### src/rtl/mux_scan_sampler_pkg.sv
// Shared types and widths for the mux select scanner.
package mux_scan_pkg;
    localparam int SEL_W  = 2;
    localparam int WORD_W = 4;

    typedef enum logic [1:0] {ST_IDLE, ST_SCAN, ST_HOLD} scan_state_t;

    function automatic logic word_parity(input logic [WORD_W-1:0] w);
        return ^w;
    endfunction
endpackage

### src/rtl/mux_scan_sampler_if.sv
// Downstream word handshake. Optional MUX_SCAN_PARITY_EN adds word_par.
interface mux_scan_sampler_if;
    import mux_scan_pkg::*;
    logic [WORD_W-1:0] word;
    logic              word_valid;
    logic              word_ready;
`ifdef MUX_SCAN_PARITY_EN
    logic              word_par;
`endif

    modport master (
        output word, word_valid,
`ifdef MUX_SCAN_PARITY_EN
        output word_par,
`endif
        input  word_ready
    );
    modport slave (
        input  word, word_valid,
`ifdef MUX_SCAN_PARITY_EN
        input  word_par,
`endif
        output word_ready
    );
endinterface

### src/rtl/mux_scan_sampler_settle_cnt.sv
// Settle-time down-counter: done pulses on the last cycle of each hold period.
module mux_scan_settle_cnt #(
    parameter int SETTLE_CYC = 2
) (
    input  logic clk,
    input  logic rst_n,
    input  logic en,
    input  logic clr,
    output logic done
);
    localparam int CNT_W = (SETTLE_CYC > 1) ? $clog2(SETTLE_CYC) : 1;
    localparam logic [CNT_W-1:0] LOAD = CNT_W'(SETTLE_CYC - 1);

    logic [CNT_W-1:0] r_cnt;

    always_ff @(posedge clk or negedge rst_n) begin
        if (!rst_n)                          r_cnt <= LOAD;
        else if (clr || (en && r_cnt == '0)) r_cnt <= LOAD;
        else if (en)                         r_cnt <= r_cnt - 1'b1;
    end

    assign done = en && (r_cnt == '0);
endmodule

### src/rtl/mux_scan_sampler.sv
// Sweeps a 4:1 mux select, samples its output per select, delivers {d,c,b,a}.
// Optional MUX_SCAN_PARITY_EN adds registered parity output word_par.
module mux_scan_sampler
    import mux_scan_pkg::*;
#(
    parameter int SETTLE_CYC      = 2,
    parameter bit SCAN_CONTINUOUS = 1'b0
) (
    input  logic                clk,
    input  logic                rst_n,
    input  logic                start,
    output logic                S0,
    output logic                S1,
    input  logic                mux_in,
    output logic                busy,
    output logic                overrun,
    mux_scan_sampler_if.master  bus
);
    scan_state_t       r_state;
    logic [SEL_W-1:0]  r_sel;
    logic [WORD_W-1:0] r_shadow, r_word;
    logic              r_valid, r_busy, r_overrun;
    logic              w_done, w_accept, w_free, w_last;
    logic [WORD_W-1:0] w_sweep;
`ifdef MUX_SCAN_PARITY_EN
    logic              r_par;
`endif

    mux_scan_settle_cnt #(.SETTLE_CYC(SETTLE_CYC)) u_settle (
        .clk   (clk),
        .rst_n (rst_n),
        .en    (r_state == ST_SCAN),
        .clr   (r_state != ST_SCAN),
        .done  (w_done)
    );

    assign w_accept = r_valid && bus.word_ready;
    assign w_free   = !r_valid || bus.word_ready;
    assign w_last   = (r_sel == SEL_W'(WORD_W - 1));

    // Shadow with the current select's sample merged in; on the last select this is the full word.
    always_comb begin
        w_sweep        = r_shadow;
        w_sweep[r_sel] = mux_in;
    end

    always_ff @(posedge clk or negedge rst_n) begin
        if (!rst_n) begin
            r_state   <= ST_IDLE;
            r_sel     <= '0;
            r_shadow  <= '0;
            r_word    <= '0;
            r_valid   <= 1'b0;
            r_busy    <= 1'b0;
            r_overrun <= 1'b0;
`ifdef MUX_SCAN_PARITY_EN
            r_par     <= 1'b0;
`endif
        end else begin
            if (w_accept) r_valid <= 1'b0;
            case (r_state)
                ST_IDLE: if (start) begin
                    r_state <= ST_SCAN;
                    r_sel   <= '0;
                    r_busy  <= 1'b1;
                end
                ST_SCAN: if (w_done) begin
                    r_shadow <= w_sweep;
                    r_sel    <= r_sel + 1'b1;
                    if (w_last) begin
                        if (w_free) begin
                            r_word  <= w_sweep;
                            r_valid <= 1'b1;
`ifdef MUX_SCAN_PARITY_EN
                            r_par   <= word_parity(w_sweep);
`endif
                            if (!SCAN_CONTINUOUS) begin
                                r_state <= ST_IDLE;
                                r_busy  <= 1'b0;
                            end
                        end else if (SCAN_CONTINUOUS) begin
                            r_overrun <= 1'b1;
                        end else begin
                            r_state <= ST_HOLD;
                        end
                    end
                end
                ST_HOLD: if (w_accept) begin
                    r_word  <= r_shadow;
                    r_valid <= 1'b1;
`ifdef MUX_SCAN_PARITY_EN
                    r_par   <= word_parity(r_shadow);
`endif
                    r_state <= ST_IDLE;
                    r_busy  <= 1'b0;
                end
                default: r_state <= ST_IDLE;
            endcase
        end
    end

    assign S0             = r_sel[0];
    assign S1             = r_sel[1];
    assign busy           = r_busy;
    assign overrun        = r_overrun;
    assign bus.word       = r_word;
    assign bus.word_valid = r_valid;
`ifdef MUX_SCAN_PARITY_EN
    assign bus.word_par   = r_par;
`endif
endmodule
### src/flat_wrapper.sv
// flat-port wrapper written by rule: the top's interface ports become plain ports
module mux_scan_sampler_flat import mux_scan_pkg::*;
#(
    parameter int SETTLE_CYC      = 2,
    parameter bit SCAN_CONTINUOUS = 1'b0
)
  (clk, rst_n, start, S0, S1, mux_in, busy, overrun, bus_word, bus_word_valid, bus_word_ready);
  mux_scan_sampler_if bus_i ();
  input  logic clk;
  input  logic rst_n;
  input  logic start;
  output logic S0;
  output logic S1;
  input  logic mux_in;
  output logic busy;
  output logic overrun;
  output wire logic [$bits(bus_i.word)-1:0] bus_word;
  output wire logic [$bits(bus_i.word_valid)-1:0] bus_word_valid;
  input wire logic [$bits(bus_i.word_ready)-1:0] bus_word_ready;
  assign bus_word = bus_i.word;
  assign bus_word_valid = bus_i.word_valid;
  assign bus_i.word_ready = bus_word_ready;
  mux_scan_sampler #(.SETTLE_CYC(SETTLE_CYC), .SCAN_CONTINUOUS(SCAN_CONTINUOUS)) u_core (.clk(clk), .rst_n(rst_n), .start(start), .S0(S0), .S1(S1), .mux_in(mux_in), .busy(busy), .overrun(overrun), .bus(bus_i));
endmodule
### config.mk
export PLATFORM = asap7
export DESIGN_NAME = mux_scan_sampler_flat
export DESIGN_NICKNAME = d
export VERILOG_FILES = /design/src/rtl/mux_scan_sampler_pkg.sv /design/src/rtl/mux_scan_sampler_if.sv /design/src/rtl/mux_scan_sampler_settle_cnt.sv /design/src/rtl/mux_scan_sampler.sv /design/src/flat_wrapper.sv
export SDC_FILE = /design/constraint.sdc
export NUM_CORES = 1
export LEC_CHECK = 0
export ABC_AREA = 1
export BUFFER_PORTS_ARGS = -buffer_cell BUFx2_ASAP7_75t_R
export CORE_MARGIN = 1.5
export CORE_UTILIZATION = 45
export CORNER = BC
export DETAILED_ROUTE_END_ITERATION = 6
export GPL_TIMING_DRIVEN = 0
export MAX_ROUTING_LAYER = M5
export PLACE_DENSITY_LB_ADDON = 0.15
export SLEW_MARGIN = 20
export SYNTH_ARGS = -nofsm -noshare
export SYNTH_HDL_FRONTEND = slang
export SYNTH_SLANG_ARGS = --single-unit
### constraint.sdc
# times in ps, capacitances in fF
create_clock -name clk -period 210 [get_ports clk]
set_clock_uncertainty 15 [all_clocks]
set_input_delay 10.5 -clock clk [delete_from_list [all_inputs] [get_ports clk]]
set_output_delay 10.5 -clock clk [all_outputs]
set_load 1 [all_outputs]
# --- Word-level counts from Yosys, hierarchy flattened ---
# Index checks and enable logic that the tools add are counted.
# Widths: inputs -> output; s select.
word_totals:
  register_bits: 15
  latchBits: 0
  ramBits: 0
  rom_bits: 0
  inputBits: 5
  out_inout_bits: 9
  wordCells: 68
  memories: 0
classes:
  add_sub_neg: 2
  n_mul: 0
  div_mod_pow: 0
  magnitude_cmp: 2
  eq_ne: 9
  n_shift: 0
  mux: 31
  n_bitwise: 1
  reduce_logical: 16
op_table:
  columns: ["op", "n"]
  rows:
  - ["$mux 4", 4]
  - ["$mux 2", 7]
  - ["$mux 1", 13]
  - ["$ne 2x1->1 const B", 5]
  - ["$pmux 4 s2", 1]
  - ["$pmux 2 s3", 1]
  - ["$reduce_and 6->1", 1]
  - ["$reduce_bool 2->1", 3]
  - ["$reduce_and 5->1", 1]
  - ["$bwmux 4", 1]
  - ["$eq 2x2->1 const B", 2]
  - ["$pmux 2 s2", 1]
  - ["$reduce_and 4->1", 1]
  - ["$logic_and 1x1->1", 3]
  - ["$lt 2x3->1 const B", 1]
  - ["$pmux 1 s3", 1]
  - ["$reduce_and 3->1", 1]
  - ["$reduce_bool 3->1", 1]
  - ["$add 2x1->2 const B", 1]
  - ["$demux 1 s2", 1]
  - ["$eq 2x1->1 const B", 1]
  - ["$ge 2x1->1 const B", 1]
  - ["$logic_not 2->1", 1]
  - ["$logic_or 1x1->1", 2]
  - ["other kinds (6)", 6]

# --- Depth between registers and ports, before layout ---
# Gate-level depths: netlist of run 1.
depth:
  depth_word: 9
  mapped_depth: 8
  depth_no_buf: 7

# --- Modules after synthesis ---
# From an unflattened synthesis of run 1, not the netlist that was laid out.
unflattened:
  hier_cells: 116
  area_unflattened_um2: 15.994
by_module_without_submodules:
  columns: ["mod", "instances", "cells_per_inst", "area_each_um2", "seq_area_each_um2"]
  rows:
  - ["mux_scan_sampler", 1, 108, 14.944, 5.307]
  - ["mux_scan_settle_cnt", 1, 8, 1.050, 0.379]

# --- Least setup slack after synthesis of run 1 ---
# OpenSTA, ideal clock, no wires.
synth_timing:
  path_type: "reg-to-reg"
  startpoint: "reg u_core.r_state[1]"
  endpoint: "reg u_core.r_word[3], in the netlist u_core.bus.word[3]"
  setup_time_ps: 15.2
  arrival_ps: 148.2
  required_ps: 179.8
  setup_slack_ps: 31.6
  stages_incl_launch_ff: 7
  n_path_buf: 0
  period_less_slack_ps: 178.4
  cell_sequence: "DFFASRHQNx1 -> INVx4 -> NAND2x1 -> NAND2x1 -> NOR2x1 -> AO21x1 -> OAI21x1"
synth_between:
  elab_chain_cells: 4
  elab_cells_between_ends: 10
  cone_classes: "eq/ne: 6; mux: 1; reduce/logical: 3"
synth_rtl:
  columns: ["item", "line", "source"]
  rows:
  - ["from (decl)", "mux_scan_sampler.sv:19", "scan_state_t r_state;"]
  - ["from (signal assigned)", "mux_scan_sampler.sv:49", "r_state <= ST_IDLE;"]
  - ["from (signal assigned)", "mux_scan_sampler.sv:63", "r_state <= ST_SCAN;"]
  - ["from (signal assigned)", "mux_scan_sampler.sv:78", "r_state <= ST_IDLE;"]
  - ["$eq 2x1->1", "mux_scan_sampler.sv:32, mux_scan_sampler.sv:61", null]
  - ["$logic_and 1x1->1", "mux_scan_sampler_settle_cnt.sv:22", "assign done = en && (r_cnt == '0);"]
  - ["$ne 2x1->1 (no source line)", null, null]
  - ["$reduce_and 5->1 (no source line)", null, null]
  - ["to (signal assigned)", "mux_scan_sampler.sv:72", "r_word <= w_sweep;"]
  - ["to (signal assigned)", "mux_scan_sampler.sv:89", "r_word <= r_shadow;"]
  - ["to (decl)", "mux_scan_sampler.sv:21", "logic [WORD_W-1:0] r_shadow, r_word;"]
# Parallel ways exist; a longest one is shown, timed or not.
# A chain may end at the register's enable or synchronous reset.

# --- Worst setup path in the final report of run 1 ---
# Same ends and word-level chain as after synthesis.

==> results of run 1 <==
[cells in the final DEF (no fill, tap or decap)]
master,synthesis,routed
INVx1,10,10
OA21x2,2,2
BUFx12,0,1
NOR3x1,1,1
OAI21x1,15,15
TIELOx1,1,1
BUFx6f,2,2
AND2x2,3,3
DFFASRHQNx1,15,15
AO21x1,7,7
INVx4,2,2
BUFx3,1,1
INVx2,2,2
BUFx2,2,25
AOI21x1,4,4
NAND2x1,14,14
NOR2x1,12,12
TIEHIx1,1,15
NAND3x1,1,1
NOR2x2,4,4
NAND2x2,6,6
AND3x1,1,1
[registers in the layout, indices dropped and copies added, names as in the netlist]
name / cells
u_core.busy: 1
u_core.bus.word: 4
u_core.r_state: 2
u_core.r_sel: 2
u_core.r_shadow: 4
u_core.bus.word_valid: 1
u_core.u_settle.r_cnt: 1
[worst max-delay path, cell delays in order, from the launching register on]
cell and delay (ps):
DFFASRHQNx1 63, INVx4 15, NAND2x1 27, NAND2x1 20, NOR2x1 9, AO21x1 19, OAI21x1 9
[repair_timing]
action / 4_1_cts / 5_1_grt
setup buffers: 0 / 0
hold buffers: 8 / 0
resized for setup: 0 / 0
hold endpoints to repair: 23 / 0
[Yosys cell counts]
cell / n / share of area [%]
DFFASRHQNx1: 15 / 39
OAI21x1: 15 / 12
NAND2x1: 14 / 8.5
NOR2x1: 12 / 7.3
INVx1: 10 / 3.0
AO21x1: 7 / 4.2
NAND2x2: 6 / 6.0
AOI21x1: 4 / 3.2
NOR2x2: 4 / 4.0
AND2x2: 3 / 1.8
BUFx2: 2 / 1.0
BUFx6f: 2 / 2.0
INVx2: 2 / 0.81
INVx4: 2 / 1.2
OA21x2: 2 / 1.4
AND3x1: 1 / 0.60
BUFx3: 1 / 0.60
NAND3x1: 1 / 1.1
NOR3x1: 1 / 1.1
TIEHIx1: 1 / 0.30
TIELOx1: 1 / 0.30
[routing by layer]
metal,wire [um],GRT usage (%),part of all wire [%],vias up
M1,-,-,-,387
M2,86,8.18,38,487
M3,115,8.43,51,27
M4,10,1.17,4.4,15
M5,12,1.89,5.3,0
M6,0,-,0,0
M7,0,-,0,-
[how the worst max path moves through the flow]
stage | from | endpoint | slack (ps) | cells after the start
after floorplan | u_core.r_state[1]$_DFFE_PN0P_ | u_core.bus.word[3]$_DFFE_PN0P_ | 32 | 6
after global placement | u_core.r_state[1]$_DFFE_PN0P_ | u_core.bus.word[3]$_DFFE_PN0P_ | 23 | 6
after detailed placement | u_core.r_state[1]$_DFFE_PN0P_ | u_core.bus.word[3]$_DFFE_PN0P_ | 22 | 6
after CTS | u_core.r_state[1]$_DFFE_PN0P_ | u_core.bus.word[3]$_DFFE_PN0P_ | 20 | 6
after global routing | u_core.r_state[1]$_DFFE_PN0P_ | u_core.bus.word[3]$_DFFE_PN0P_ | 12 | 6
final | u_core.r_state[1]$_DFFE_PN0P_ | u_core.bus.word[3]$_DFFE_PN0P_ | 19 | 6
[power breakdown]
group          switching (mW)  leakage [nW]  internal [mW]
sequential             0.0333          1.66          0.157
combinational           0.214          6.88          0.145
clock                  0.0373         0.359         0.0514
[metrics by stage]
step	instances	instance area [um2]	setup WS (ps)
2_1_floorplan	120	15.1	31.6
3_3_place_gp	172	17.1	22.8
3_5_place_dp	172	17.1	21.7
4_1_cts	184	18.2	19.9
5_1_grt	184	18.2	12.2
6_report	184	18.2	18.9
[logic make-up after synthesis]
logic type / count (synthesis) / synth area share [%]
AOI/OAI and AO/OA: 28 / 21.0
buffers and inverters: 19 / 8.67
DFF: 15 / 39.3
other: 2 / 0.605
and+or+nand+nor: 42 / 30.4
[area by class of cell]
type	instances	area, um2	area share [%]
repair buffers	20	1.46	8.03
multi-input cells	70	7.44	41.0
plain buffers	5	0.525	2.89
inverters	14	0.729	4.02
clock buffers	4	0.452	2.49
tie cells	16	0.700	3.86
well taps	40	1.17	6.43
flip-flops and latches	15	5.69	31.3
==> flow_summary.toml, run 1 <==
[status]
status = "finished clean"

[floorplan]
die_h_um = 8.67
die_width_um = 8.67
die-area_um2 = 75.2
rows = 20
start_util_pct = 47.7
io_pins = 14
coreArea_um2 = 30.3

[timing]
setup_tns_ps = 0
setup_viol = 0
final.period_utilization_pct = 91.0
drv_slew = 0
slew_headroom_pct = 79.5
grt_setup_unrepaired = "false"
hold_violations = 0
whs_ps = 2.28
period_minus_slack_ps = 191
max_freq_ghz = 5.23
tightest_slew_ps = 65.5

[critical_path]
arrival_ps = 197
start_kind = "flop"
r2r-start = "u_core.r_state[1]$_DFFE_PN0P_"
r2r_end = "u_core.bus.word[3]$_DFFE_PN0P_"
criticalPathCategory = "reg2reg"
r2r_cells = 6
critPathRequiredTime_ps = 216
crit_path_end_kind = "flop"
r2r_slack_ps = 19
crit_fanout = 8

[drt]
drt-initial-drc-count = 1
vias = 916
avgViaCountPerCell = 4.98
routed_wl_um = 226
drt_pass1_iterations = 3
final_antenna_net_count = 0
avgRoutedWirePerCell_um = 1.23
drc_errors = 0

[yosys]
syn_avg_cell_area_um2 = 0.136
yosys_warnings = 1
ys_types = 21
synth_seq_cells = 15
ys_seq_area_share_pct = 39.3
syn_area_um2 = 14.5
synthCells = 106

[placed_design]
dpl.hpwl_um = 185
port_buffers = 12
gp_congestion = 0.524

[global_route]
grt_overflow_total = 0
grt_pass1_wl_um = 410
grt_start_max_net_pins = 16
grt_usage_pct = 5.27
grt_pass1_vias = 982

[min_path]
hp-class = "in2reg"
holdPathStages = 6
hold_start = "start"
hold_end = "u_core.busy$_DFFE_PN0P_"

[clock_tree]
numCtsBuffers = 3
cts_tree = "done"
cts_root_buffer = "BUFx2"
htreeDepth = 1
clkSinkCount = 15
clockBufferDepth = 2
clk_pin_slew_ps = 21
insertion_delay_ps = 32

[power_and_ir_drop]
ir_drop_mv = 14.2
power_mw = 0.639
p_leak_nw = 8.90
cellPowerDensity_mw_per_mm2 = 35200

[job]
maxCapViolCount = 0

[final_layout]
final_nets = 150
n_antenna_cell = 0
synthToLayoutAreaGrowth_pct = 25.5
drive_gt1_share_pct = 33.3
fillers = 174
fin_util_pct = 59.9
Note: power is estimated with default switching activity, not from simulation.
==> run 2: changes to the inputs <==
--- a/config.mk
+++ b/config.mk
@@ -5,7 +5,6 @@
 export SDC_FILE = /design/constraint.sdc
 export NUM_CORES = 1
 export LEC_CHECK = 0
-export ABC_AREA = 1
 export BUFFER_PORTS_ARGS = -buffer_cell BUFx2_ASAP7_75t_R
 export CORE_MARGIN = 1.5
 export CORE_UTILIZATION = 45
==> flow_summary.toml, run 2 <==
[drt]
vias = 1045
drt_pass1_iterations = 2
avgViaCountPerCell = 5.97
routed_wl_um = 252
avgRoutedWirePerCell_um = 1.44
drc_errors = 0
final_antenna_net_count = 0
drt-initial-drc-count = 27

[timing]
tightest_slew_ps = 50.7
max_freq_ghz = 5.49
grt_setup_unrepaired = "false"
slew_headroom_pct = 84.2
drv_slew = 0
setup_viol = 0
hold_violations = 0
period_minus_slack_ps = 182
final.period_utilization_pct = 86.8
setup_tns_ps = 0

[critical_path]
startpoint = "u_core.r_state[1]$_DFFE_PN0P_"
critPathRequiredTime_ps = 214
start_kind = "flop"
r2r_slack_ps = 28
criticalPathCategory = "reg2reg"
r2r_end = "u_core.bus.word[1]$_DFFE_PN0P_"
r2r_cells = 4
cp-endpoint = "u_core.bus.word[1]$_DFFE_PN0P_"
arrival_ps = 186
r2r-start = "u_core.r_state[1]$_DFFE_PN0P_"
crit_fanout = 10
crit_path_end_kind = "flop"

[floorplan]
coreArea_um2 = 28.0
io_pins = 14
die_width_um = 8.51
start_util_pct = 48.9
rows = 19
die-area_um2 = 72.5
die_h_um = 8.51

[yosys]
synth_seq_cells = 15
synth_flop_cell = "DFFASRHQNx1"
ys_types = 26
syn_avg_cell_area_um2 = 0.140
syn_area_um2 = 13.7
ys_async_sr_fraction_pct = 100
yosys.area.top_type_share_pct = 41.6
yosys_warnings = 1
ys_seq_area_share_pct = 41.6
yosysTopAreaCell = "DFFASRHQNx1"
synthCells = 98
synthTopCellsByArea = "DFFASRHQNx1 42%, AO21x1 5.8%, OA21x2 5.2%"
yosysMostFrequentCell = "DFFASRHQNx1"
synth_commonest_cells = "15 x DFFASRHQNx1, 10 x INVx1, 9 x AO21x1, 7 x OA21x2, 6 x OR3x1"

[placed_design]
gp_congestion = 0.520
placed_area_um2 = 16.3
dpl.hpwl_um = 185
port_buffers = 12

[clock_tree]
cts_resized = 0
insertion_delay_ps = 32
cts_setup_buffers = 0
clk_pin_slew_ps = 20
cts_hold_buf = 9
cts_root_buffer = "BUFx2"
clockBufferDepth = 2
clkSinkCount = 15
htreeDepth = 1
numCtsBuffers = 3
cts_tree = "done"

[final_layout]
synthToLayoutAreaGrowth_pct = 25.9
final_nets = 143
fillers = 152
layout_common_cells = "28 x BUFx2, 15 x DFFASRHQNx1, 15 x TIEHIx1, 10 x INVx1, 9 x AO21x1"
fin_area_um2 = 17.2
seq_area_um2 = 5.69
final_common_cell = "BUFx2"
multi_input_area_um2 = 6.60
drive_gt1_share_pct = 41.6
n_antenna_cell = 0

[global_route]
grt_start_max_net_pins = 16
grt_usage_pct = 5.91
grt_pass1_vias = 973
grt_pass1_wl_um = 421
grt_overflow_total = 0

[job]
maxCapViolCount = 0

[power_and_ir_drop]
cellPowerDensity_mw_per_mm2 = 37000
p_leak_nw = 8.23
ir_drop_mv = 12.9

[status]
status = "finished clean"

[min_path]
hp-class = "in2async"
==> run 2: changes by cell type in the layout (fill, tap and decap cells not counted), moves of 3 or more <==
cell     before  now
NAND2x1      14    3
OAI21x1      15    5
NOR2x1       12    4
NAND2x2       6    0
OR3x1         0    6
OA211x2       0    5
OA21x2        2    7
AND5x1        0    3
BUFx2        25   28
==> run 2: layer usage <==
| metal | up-vias | routed length [um] | GRT usage [%] |
|---|---|---|---|
| M7 | - | 0 | - |
| M6 | 0 | 0 | - |
| M5 | 0 | 8 | 1.61 |
| M4 | 13 | 19 | 1.23 |
| M3 | 48 | 128 | 9.47 |
| M2 | 581 | 96 | 9.66 |
| M1 | 403 | - | - |
==> run 2: cell families after synthesis <==
logic type | synth area share [%]
and+or+nand+nor | 20.9
buffers and inverters | 9.49
other | 0.640
AOI/OAI and AO/OA | 27.4
DFF | 41.6
==> run 2: worst min-delay path by stage <==
stage               start                         endpoint  slack [ps]  cells after the start
finish              rst_n      u_core.r_sel[1]$_DFFE_PN0P_         0.6                      4
CTS                 rst_n      u_core.r_sel[0]$_DFFE_PN0P_           1                      4
detailed placement  rst_n      u_core.r_sel[0]$_DFFE_PN0P_           2                      1
global placement    rst_n      u_core.r_sel[1]$_DFFE_PN0P_           2                      1
global route        rst_n      u_core.r_sel[1]$_DFFE_PN0P_           2                      4
floorplan           rst_n  u_core.u_settle.r_cnt$_DFF_PN1_         -30                      0
==> run 2: critical path: stages (launching register included) <==
cell and delay (ps):
DFFASRHQNx1 57, INVx2 23, AND4x2 38, OR3x1 15
OA31x2 20
==> run 2: power by group <==
part	switching, mW	internal (mW)
logic	0.182	0.188
clock network	0.0349	0.0254
registers	0.0309	0.177
==> run 2: through the flow <==
stage / std cells / setup slack, ps / hold WS [ps] / total power [mW] / util (%)
after floorplan: 112 / 41.4 / -30.3 / 0.515 / -
after global placement: 162 / 32.1 / 1.62 / 0.573 / 58.2
after detailed placement: 162 / 32.4 / 1.79 / 0.578 / 58.2
after CTS: 175 / 29.3 / 1.02 / 0.641 / 61.5
after global routing: 175 / 23.6 / 1.73 / 0.660 / 61.5
final: 175 / 27.7 / 0.595 / 0.638 / 61.5
==> run 2: final cells by class <==
class	count	share of cell area (%)
Multi-Input combinational cell	61	38.4
Clock buffer	4	1.69
Timing Repair Buffer	21	8.89
Sequential cell	15	33.0
Buffer	7	3.98
Tap cell	38	6.44
Inverter	13	3.56
Tie cell	16	4.06
==> run 3: changes to the inputs <==
==> constraint.sdc (replaced) <==
# times in ps, capacitances in fF
create_clock -name clk -period 150 [get_ports clk]
set_clock_uncertainty 15 [all_clocks]
set_input_delay 7.5 -clock clk [delete_from_list [all_inputs] [get_ports clk]]
set_output_delay 7.5 -clock clk [all_outputs]
set_load 1 [all_outputs]
==> flow_summary.toml, run 3 (synthesized netlist as in run 2, its figures left out) <==
[timing]
drv_slew = 0
hold_violations = 1
setup_viol = 13
setup_tns_ps = -196
layout_setup_ws_ps = -20.6
tightest_slew_ps = 50.0
grt_setup_unrepaired = "true"
slew_headroom_pct = 84.4
period_minus_slack_ps = 171
whs_ps = -0.00450
final.period_utilization_pct = 114
max_freq_ghz = 5.86

[placed_design]
port_buffers = 12
place_ws_ps = -25.2
dpl.hpwl_um = 189
gp_congestion = 0.543

[job]
maxCapViolCount = 0

[min_path]
hold_end = "u_core.bus.word[0]$_DFFE_PN0P_"
holdPathStages = 5
hp-class = "in2reg"
hold_start = "mux_in"

[drt]
routed_wl_um = 330
vias = 1214
drt_pass1_iterations = 3
drc_errors = 0
avgRoutedWirePerCell_um = 1.63
final_antenna_net_count = 0
drt-initial-drc-count = 36
avgViaCountPerCell = 5.98

[clock_tree]
htreeDepth = 1
clkSinkCount = 15
numCtsBuffers = 3
cts_tree = "done"
clockBufferDepth = 2
clk_pin_slew_ps = 21
insertion_delay_ps = 32
cts_root_buffer = "BUFx2"

[final_layout]
fin_util_pct = 76.0
synthToLayoutAreaGrowth_pct = 55.4
n_antenna_cell = 0
final_nets = 171
drive_gt1_share_pct = 54.5
layout_common_cells = "26 x BUFx2, 19 x BUFx3, 15 x DFFASRHQNx1, 15 x TIEHIx1, 14 x BUFx6f"
final_common_cell = "BUFx2"

[status]
status = "finished with violations"
violations = "hold timing, setup timing"

[critical_path]
r2r-start = "u_core.r_state[1]$_DFFE_PN0P_"
criticalPathCategory = "reg2reg"
r2r_end = "u_core.bus.word[1]$_DFFE_PN0P_"
crit_fanout = 6
crit_path_end_kind = "flop"
arrival_ps = 175
start_kind = "flop"
r2r_cells = 4
r2r_slack_ps = -21
critPathRequiredTime_ps = 154

[floorplan]
die_width_um = 8.51
die_h_um = 8.51
die-area_um2 = 72.5
io_pins = 14
coreArea_um2 = 28.0
rows = 19
start_util_pct = 48.9

[power_and_ir_drop]
cellPowerDensity_mw_per_mm2 = 52600
p_seq_share_pct = 26.0
pwr-share-clk_pct = 7.6
power_mw = 1.12
net-switching-power_mw = 0.417
ir_drop_mv = 28.1
p_leak_nw = 12.9
combPwrFrac_pct = 66.4
switching_share_pct = 37.3
intPower_mw = 0.701

[global_route]
grt_pass1_vias = 1022
grt_start_max_net_pins = 16
grt_overflow_total = 0
grt_usage_pct = 6.63
grt_pass1_wl_um = 463
## run 3: how the worst max path moves through the flow
| stage | from | to | cells after the start |
|---|---|---|---|
| after floorplan | u_core.r_state[1]$_DFFE_PN0P_ | u_core.bus.word[1]$_DFFE_PN0P_ | 4 |
| after global placement | u_core.r_state[1]$_DFFE_PN0P_ | u_core.bus.word[1]$_DFFE_PN0P_ | 4 |
| after detailed placement | u_core.r_state[1]$_DFFE_PN0P_ | u_core.bus.word[2]$_DFFE_PN0P_ | 4 |
| after CTS | u_core.r_state[1]$_DFFE_PN0P_ | u_core.bus.word[1]$_DFFE_PN0P_ | 4 |
| after global routing | u_core.r_state[1]$_DFFE_PN0P_ | u_core.bus.word[1]$_DFFE_PN0P_ | 4 |
| final | u_core.r_state[1]$_DFFE_PN0P_ | u_core.bus.word[1]$_DFFE_PN0P_ | 4 |
## run 3: area by class of cell
class	instances	area (um2)
buffer	7	0.831
clock buffer	4	0.292
fill	130	6.72
inverter	13	0.714
multi-input combinational	61	7.19
sequential	15	5.69
tap	38	1.11
tie	16	0.700
timing repair buffer	49	4.74
## run 3: layer usage
| metal | track usage, % | vias to the layer above | wire, um |
|---|---|---|---|
| M7 | - | - | 0 |
| M6 | - | 0 | 0 |
| M5 | 1.49 | 0 | 6 |
| M4 | 1.64 | 9 | 41 |
| M3 | 10.6 | 93 | 167 |
| M2 | 10.9 | 653 | 115 |
| M1 | - | 459 | - |
## run 3: timing repair
item / CTS / global route
setup buffers: 13 / 14
cloned: 0 / 0
resized for setup: 11 / 19
hold buffers: 10 / 1
pin swaps: 6 / 8
endpoints found under the setup margin: 13 / 15
hold endpoints to repair: 27 / 1
## run 3: through the flow
| step | instance area, um2 | cells |
|---|---|---|
| 6_report | 21.3 | 203 |
| 5_1_grt | 21.3 | 203 |
| 4_1_cts | 19.2 | 189 |
| 3_5_place_dp | 16.4 | 162 |
| 3_3_place_gp | 16.4 | 162 |
| 2_1_floorplan | 14.5 | 112 |
## run 3: power groups by stage
stage / Clock, mW / Combinational, mW / Sequential [mW]
after global routing: 0.0889 / 0.769 / 0.294
after detailed placement: 0 / 0.518 / 0.297
after global placement: 0 / 0.514 / 0.296
final: 0.0851 / 0.743 / 0.290
after CTS: 0.0851 / 0.653 / 0.292
after floorplan: 0 / 0.437 / 0.290
## run 3: worst max-delay path, stage by stage (launching register included)
cell and delay (ps):
DFFASRHQNx1 53, INVx2 18, AND4x2 36, OR3x1 14
OA31x2 20
